<file path="src/rtl/retire_trace_unit.sv">
// Shadow pipeline that follows each instruction to write-back and emits one commit record per retire.
// Records appear on trace_* 5 cycles after fetch through a DEPTH-entry FIFO; a full FIFO drops and counts, never stalls the core.
`timescale 1ns/1ps
module retire_trace_unit #(
  parameter int DEPTH = 8,
  parameter int CNT_W = 32
) (
  input  logic             clk,
  input  logic             reset,
  input  logic             fetch_valid,
  input  logic [31:0]      pc_fetch,
  input  logic [31:0]      instr_fetch,
  input  logic             is_r_type_iss,
  input  logic             is_i_type_iss,
  input  logic             is_j_type_iss,
  input  logic [4:0]       rs_iss,
  input  logic [4:0]       rt_iss,
  input  logic [4:0]       rd_iss,
  input  logic             stall,
  input  logic             flush,
  input  logic             reg_wr_wb,
  input  logic [4:0]       wr_addr_wb,
  input  logic [31:0]      wr_data_wb,
  output logic             trace_valid,
  input  logic             trace_ready,
  output logic [31:0]      trace_pc,
  output logic [31:0]      trace_instr,
  output logic [1:0]       trace_type,
  output logic             trace_wen,
  output logic [4:0]       trace_dest,
  output logic [31:0]      trace_wdata,
  output logic [CNT_W-1:0] retire_cnt,
  output logic [CNT_W-1:0] drop_cnt,
  output logic             overflow
);
  localparam int AW = $clog2(DEPTH);
  localparam logic [AW:0] FULL_CNT = (AW+1)'(DEPTH);

  typedef struct packed {
    logic        v;
    logic [31:0] pc;
    logic [31:0] instr;
    logic [1:0]  typ;
    logic [4:0]  rs;
    logic [4:0]  rt;
    logic [4:0]  rd;
  } stage_t;

  typedef struct packed {
    logic [31:0] pc;
    logic [31:0] instr;
    logic [1:0]  typ;
    logic        wen;
    logic [4:0]  dest;
    logic [31:0] wdata;
  } rec_t;

  logic             iss_v_q, iss_v_d;
  logic [31:0]      iss_pc_q, iss_pc_d, iss_instr_q, iss_instr_d;
  stage_t           ex_q, ex_d, mem_q, mem_d, wb_q, wb_d;
  rec_t             wb_rec, out_q, out_d;
  rec_t             buf_q [DEPTH];
  rec_t             buf_d [DEPTH];
  logic [AW-1:0]    rd_ptr_q, rd_ptr_d, wr_ptr_q, wr_ptr_d;
  logic [AW:0]      count_q, count_d;
  logic             push, pop, drop, push_acc;
  logic [CNT_W-1:0] retire_cnt_q, retire_cnt_d, drop_cnt_q, drop_cnt_d;
  logic             overflow_q, overflow_d;

  // Flush kills both the instruction leaving ISS and the one arriving from fetch, even under stall.
  always_comb begin
    iss_v_d     = iss_v_q;
    iss_pc_d    = iss_pc_q;
    iss_instr_d = iss_instr_q;
    if (!stall) begin
      iss_v_d     = fetch_valid;
      iss_pc_d    = pc_fetch;
      iss_instr_d = instr_fetch;
    end
    if (flush) iss_v_d = 1'b0;

    ex_d.v     = iss_v_q & ~stall & ~flush;
    ex_d.pc    = iss_pc_q;
    ex_d.instr = iss_instr_q;
    ex_d.rs    = rs_iss;
    ex_d.rt    = rt_iss;
    ex_d.rd    = rd_iss;
    if (is_r_type_iss)      ex_d.typ = 2'b00;
    else if (is_i_type_iss) ex_d.typ = 2'b01;
    else if (is_j_type_iss) ex_d.typ = 2'b10;
    else                    ex_d.typ = 2'b11;

    mem_d = ex_q;
    wb_d  = mem_q;
  end

  always_comb begin
    wb_rec.pc    = wb_q.pc;
    wb_rec.instr = wb_q.instr;
    wb_rec.typ   = wb_q.typ;
    wb_rec.wen   = reg_wr_wb && (wr_addr_wb != 5'd0);
    wb_rec.dest  = wb_rec.wen ? wr_addr_wb : 5'd0;
    wb_rec.wdata = wb_rec.wen ? wr_data_wb : 32'd0;
  end

  // out_q mirrors the head entry of the next cycle, bypassing the record being written when it becomes head.
  always_comb begin
    pop      = (count_q != '0) && trace_ready;
    push     = wb_q.v;
    drop     = push && (count_q == FULL_CNT) && !pop;
    push_acc = push && !drop;

    buf_d = buf_q;
    if (push_acc) buf_d[wr_ptr_q] = wb_rec;
    wr_ptr_d = push_acc ? wr_ptr_q + AW'(1) : wr_ptr_q;
    rd_ptr_d = pop ? rd_ptr_q + AW'(1) : rd_ptr_q;

    count_d = count_q;
    if (push_acc && !pop)      count_d = count_q + (AW+1)'(1);
    else if (!push_acc && pop) count_d = count_q - (AW+1)'(1);

    out_d = out_q;
    if (count_d != '0)
      out_d = (push_acc && (rd_ptr_d == wr_ptr_q)) ? wb_rec : buf_q[rd_ptr_d];

    retire_cnt_d = wb_q.v ? retire_cnt_q + CNT_W'(1) : retire_cnt_q;
    drop_cnt_d   = (drop && (drop_cnt_q != '1)) ? drop_cnt_q + CNT_W'(1) : drop_cnt_q;
    overflow_d   = overflow_q | drop;
  end

  always_ff @(posedge clk) begin
    if (!reset) begin
      iss_v_q      <= 1'b0;
      iss_pc_q     <= '0;
      iss_instr_q  <= '0;
      ex_q         <= '0;
      mem_q        <= '0;
      wb_q         <= '0;
      out_q        <= '0;
      rd_ptr_q     <= '0;
      wr_ptr_q     <= '0;
      count_q      <= '0;
      retire_cnt_q <= '0;
      drop_cnt_q   <= '0;
      overflow_q   <= 1'b0;
    end else begin
      iss_v_q      <= iss_v_d;
      iss_pc_q     <= iss_pc_d;
      iss_instr_q  <= iss_instr_d;
      ex_q         <= ex_d;
      mem_q        <= mem_d;
      wb_q         <= wb_d;
      out_q        <= out_d;
      rd_ptr_q     <= rd_ptr_d;
      wr_ptr_q     <= wr_ptr_d;
      count_q      <= count_d;
      retire_cnt_q <= retire_cnt_d;
      drop_cnt_q   <= drop_cnt_d;
      overflow_q   <= overflow_d;
    end
  end

  // Storage needs no reset: only entries covered by count_q are ever read.
  always_ff @(posedge clk) begin
    buf_q <= buf_d;
  end

  logic unused_idx;
  assign unused_idx = ^{wb_q.rs, wb_q.rt, wb_q.rd};

  assign trace_valid = (count_q != '0);
  assign trace_pc    = out_q.pc;
  assign trace_instr = out_q.instr;
  assign trace_type  = out_q.typ;
  assign trace_wen   = out_q.wen;
  assign trace_dest  = out_q.dest;
  assign trace_wdata = out_q.wdata;
  assign retire_cnt  = retire_cnt_q;
  assign drop_cnt    = drop_cnt_q;
  assign overflow    = overflow_q;
endmodule

</file>
<file path="config.mk">
export PLATFORM = asap7
export DESIGN_NAME = retire_trace_unit
export DESIGN_NICKNAME = d
export VERILOG_FILES = /design/src/rtl/retire_trace_unit.sv
export SDC_FILE = /design/constraint.sdc
export NUM_CORES = 2
export LEC_CHECK = 0
export ABC_AREA = 1
export BUFFER_PORTS_ARGS = -buffer_cell BUFx2_ASAP7_75t_R
export CAP_MARGIN = 20
export CELL_PAD_IN_SITES_DETAIL_PLACEMENT = 0
export CELL_PAD_IN_SITES_GLOBAL_PLACEMENT = 2
export CORE_MARGIN = 1
export CORE_UTILIZATION = 40
export CORNER = WC
export DETAILED_ROUTE_END_ITERATION = 12
export PLACE_DENSITY_LB_ADDON = 0.15
export SLEW_MARGIN = 20
export SYNTH_ARGS = -nofsm -noshare
export SYNTH_HDL_FRONTEND = slang
export SYNTH_SLANG_ARGS = --single-unit
</file>
<file path="constraint.sdc">
# times in ps, capacitances in fF
create_clock -name clk -period 760 [get_ports clk]
set_input_delay 152 -clock clk [delete_from_list [all_inputs] [get_ports clk]]
set_output_delay 152 -clock clk [all_outputs]
set_load 10 [all_outputs]
</file>
==> run summary <==
Worst setup path
- 2 — number of buffers and inverters on the critical path
- NAND2x2, OAI21x1, NAND2x1, NAND2x2, BUFx6f, BUFx5, NOR2x1, OAI21x1, AOI21x1, OAI21x1, AOI21x1 — chain of cells forming the critical path
- 23 — peak fanout along the critical path
- 835 ps — data arrival at the endpoint of the critical path
- OAI21x1_ASAP7_75t_R — most repeated library cell on the critical path
- compound AO/OA/AOI/OAI gates — CP top delay family
- count_q[1] — Crit Reg-Reg Startpoint
- count_q[1] — worst setup path startpoint
- register — kind of capture point of the worst setup path
- 125 ps — biggest cell delay along the critical path
- register — startpoint type of the worst setup path
- register to register — worst setup path category
- 878 ps — required time worst endpoint
- DFFHQNx1_ASAP7_75t_R — critical-path cell with the highest stage delay

Clocking
- 21 ps — clock slew at the register clock pins of the worst setup and hold paths
- 0 — total setup buffers inserted after CTS
- 137 ps — clock latency of the later-clocked register in the worst-skew pair
- done — CTS tree
- 3 — number of buffers between clock root and the deepest sink
- 1277 — clock sink count
- BUFx16f_ASAP7_75t_R — root buf cell
- 77 — total clock buffers created by CTS
- 3 — H-tree depth
- 0 — CTS Hold Buffers Added
- 0 — Resized Gates After CTS

Finish
- 6600 — Nets
- 10300 — number of filler instances in the final layout
- 0 — ANT cells
- 903 um2 — final non-filler cell area
- 0.128 — fraction of final layout cells with drive strength greater than 1
- 7.03% — Syn-to-layout area delta

Synth
- 6415 — Post-Synthesis Cells
- NOR2x1_ASAP7_75t_R, DFFHQNx1_ASAP7_75t_R, AO21x1_ASAP7_75t_R — ranking of synthesized cells by instance count
- NOR2x1_ASAP7_75t_R — most instantiated library cell after synthesis
- 6541 — number of nets produced by synthesis
- 0 — async set-reset flop share out of synthesis
- DFFHQNx1_ASAP7_75t_R — predominant post-synthesis flop cell
- 1277 — Seq cells post-synth
- 34 — library cells used by synthesis
- 1 — Synth Warn #
- 0.131 um2 — Avg Inst Size Synth
- 0.442 — sequential fraction of the synthesis area
- DFFHQNx1_ASAP7_75t_R — largest area contributor in the netlist
- DFFHQNx1_ASAP7_75t_R, NOR2x1_ASAP7_75t_R, OAI21x1_ASAP7_75t_R — cell types occupying the most area after synthesis
- 0.442 — fraction of synthesized cell area taken by the top area cell type
- 843 um2 — total standard cell area after synthesis

Hold path
- input port to register — worst min path class
- is_r_type_iss — Hold Crit Start

Die
- 0.403 — effective utilization at floorplan
- 296 — top-level I/O count
- 0.00209 mm2 — core region area
- 47.9 um — die outline height
- 169 — count of standard-cell rows
- 47.9 um — horizontal die dimension
- 0.00230 mm2 — DIE AREA

Timing
- false — setup repair after global routing missed its margin
- 0 — final setup fails
- 0.944 — final worst path period share
- 1.39 GHz — highest attainable clock frequency
- 717 ps — minimum period implied by the final worst setup slack
- 0 ps — Final TNS setup
- 0 — Max Slew Vio Count
- 15.1 ps — Fin Clk Skew
- 228 ps — Slew @ Worst Pin
- 0 — total count of hold-check failures in the final report
- 0.287 — worst slew margin relative to its limit

Place
- 11800 um — estimated wirelength of the detail-placed design
- 860 um2 — area of placed instances
- 0.544 — Final GP Congestion
- 280 — count of buffers from port buffering

Route
- 0 — count of nets left with antenna violations after detail routing
- 4 — number of iterations in the first detailed-routing pass
- 0 — DRC errors left
- 898 — starting DRC count in detailed routing
- 18200 um — final routed wirelength across all metal layers
- 51300 — total via count in the routed design
- 7.37 — via-per-instance ratio
- 2.61 um — wire length per cell after detailed routing

Run
- 0 — Max-Cap Viols

Pwr
- 3.32 mV — maximum ir drop on the vdd rail
- 11.1 uW — cell leakage power
- 6800 mW/mm2 — pwr/cell area

Status
- finished, final reports clean — run status

GRT
- 72 — largest net degree at the start of global routing
- 0.0937 — total global routing track utilization
- 46800 — vias in the first global route
- 0 — total congestion overflow after global routing
- 27500 um — wire length of the first global-routing pass

## layer usage
metal / track usage / routed length [um]
M2: 0.247 / 8670
M3: 0.178 / 8250
M4: 0.0192 / 965
M5: 0.0136 / 300
M6: 0 / 0
M7: 0 / 0
## cells in the final DEF, fill, tap and decap left out, types with 13 or more instances in the layout
cell and count:
NOR2x1_ASAP7_75t_R 1938, DFFHQNx1_ASAP7_75t_R 1277, AO21x1_ASAP7_75t_R 849, OAI21x1_ASAP7_75t_R 657, AOI21x1_ASAP7_75t_R 461, BUFx2_ASAP7_75t_R 365, INVx1_ASAP7_75t_R 280, NAND2x1_ASAP7_75t_R 139
BUFx6f_ASAP7_75t_R 81, BUFx24_ASAP7_75t_R 72, OA211x2_ASAP7_75t_R 68, AND2x2_ASAP7_75t_R 68, AND3x1_ASAP7_75t_R 49, BUFx3_ASAP7_75t_R 41, BUFx5_ASAP7_75t_R 40, NAND3x1_ASAP7_75t_R 16
OA21x2_ASAP7_75t_R 15, BUFx4f_ASAP7_75t_R 14, BUFx10_ASAP7_75t_R 13
## area by class of cell
| type | count | area, um2 | share of cell area |
|---|---|---|---|
| Clock inverter | 17 | 1.90 | 0.00210 |
| Multi-Input combinational cell | 4318 | 417 | 0.462 |
| Sequential cell | 1277 | 372 | 0.413 |
| Inverter | 283 | 12.6 | 0.0139 |
| Tap cell | 423 | 12.3 | 0.0137 |
| Clock buffer | 122 | 39.7 | 0.0440 |
| Timing Repair Buffer | 517 | 46.8 | 0.0518 |
## path summary, 6_finish.rpt
path / cells past startpoint / slack [ps] / end
max: 11 / 43 / trace_wdata[17]
min: 3 / 48 / ex_q[16]
max reg2reg: 11 / 43 / trace_wdata[17]
min reg2reg: 1 / 62 / wb_q[47]
## power breakdown
part	leakage [uW]	switching (uW)	total (uW)	internal, uW
Clock	0.901	569	1490	917
Combinational	6.24	1880	2850	961
Sequential	3.96	53.7	1800	1750
## sequential cells by signal, indices dropped and copies added (netlist names), 2 cells and up
register     count
ex_q            67
rd_ptr_q         3
wb_q            66
drop_cnt        32
trace_instr     32
buf_q          832
trace_type       2
trace_dest       5
wr_ptr_q         3
retire_cnt      32
iss_pc_q        32
mem_q           67
count_q          4
trace_pc        32
trace_wdata     32
iss_instr_q     32
## logic make-up after synthesis
family	after synthesis	synth area share
buf+inv	820	0.0641
compound gates	2057	0.255
simple gates	2247	0.236
flops	1277	0.442
xor+xnor	14	0.00266
## stage by stage
step	setup slack, ps	total power, uW	hold slack [ps]	cells	utilization
detailed placement	63.6	4740	72.0	6815	0.411
CTS	51.6	6200	26.5	6954	0.431
global route	8.15	6390	37.3	6957	0.431
floorplan	176	4300	71.7	6415	-
global placement	67.3	4730	71.7	6815	0.411
finish	42.5	6140	48.5	6957	0.431
## worst min-delay path: stages
cell and delay [ps]:
BUFx2_ASAP7_75t_R 19, INVx1_ASAP7_75t_R 10, AND3x1_ASAP7_75t_R 22
(Power assumes the default switching activity.)
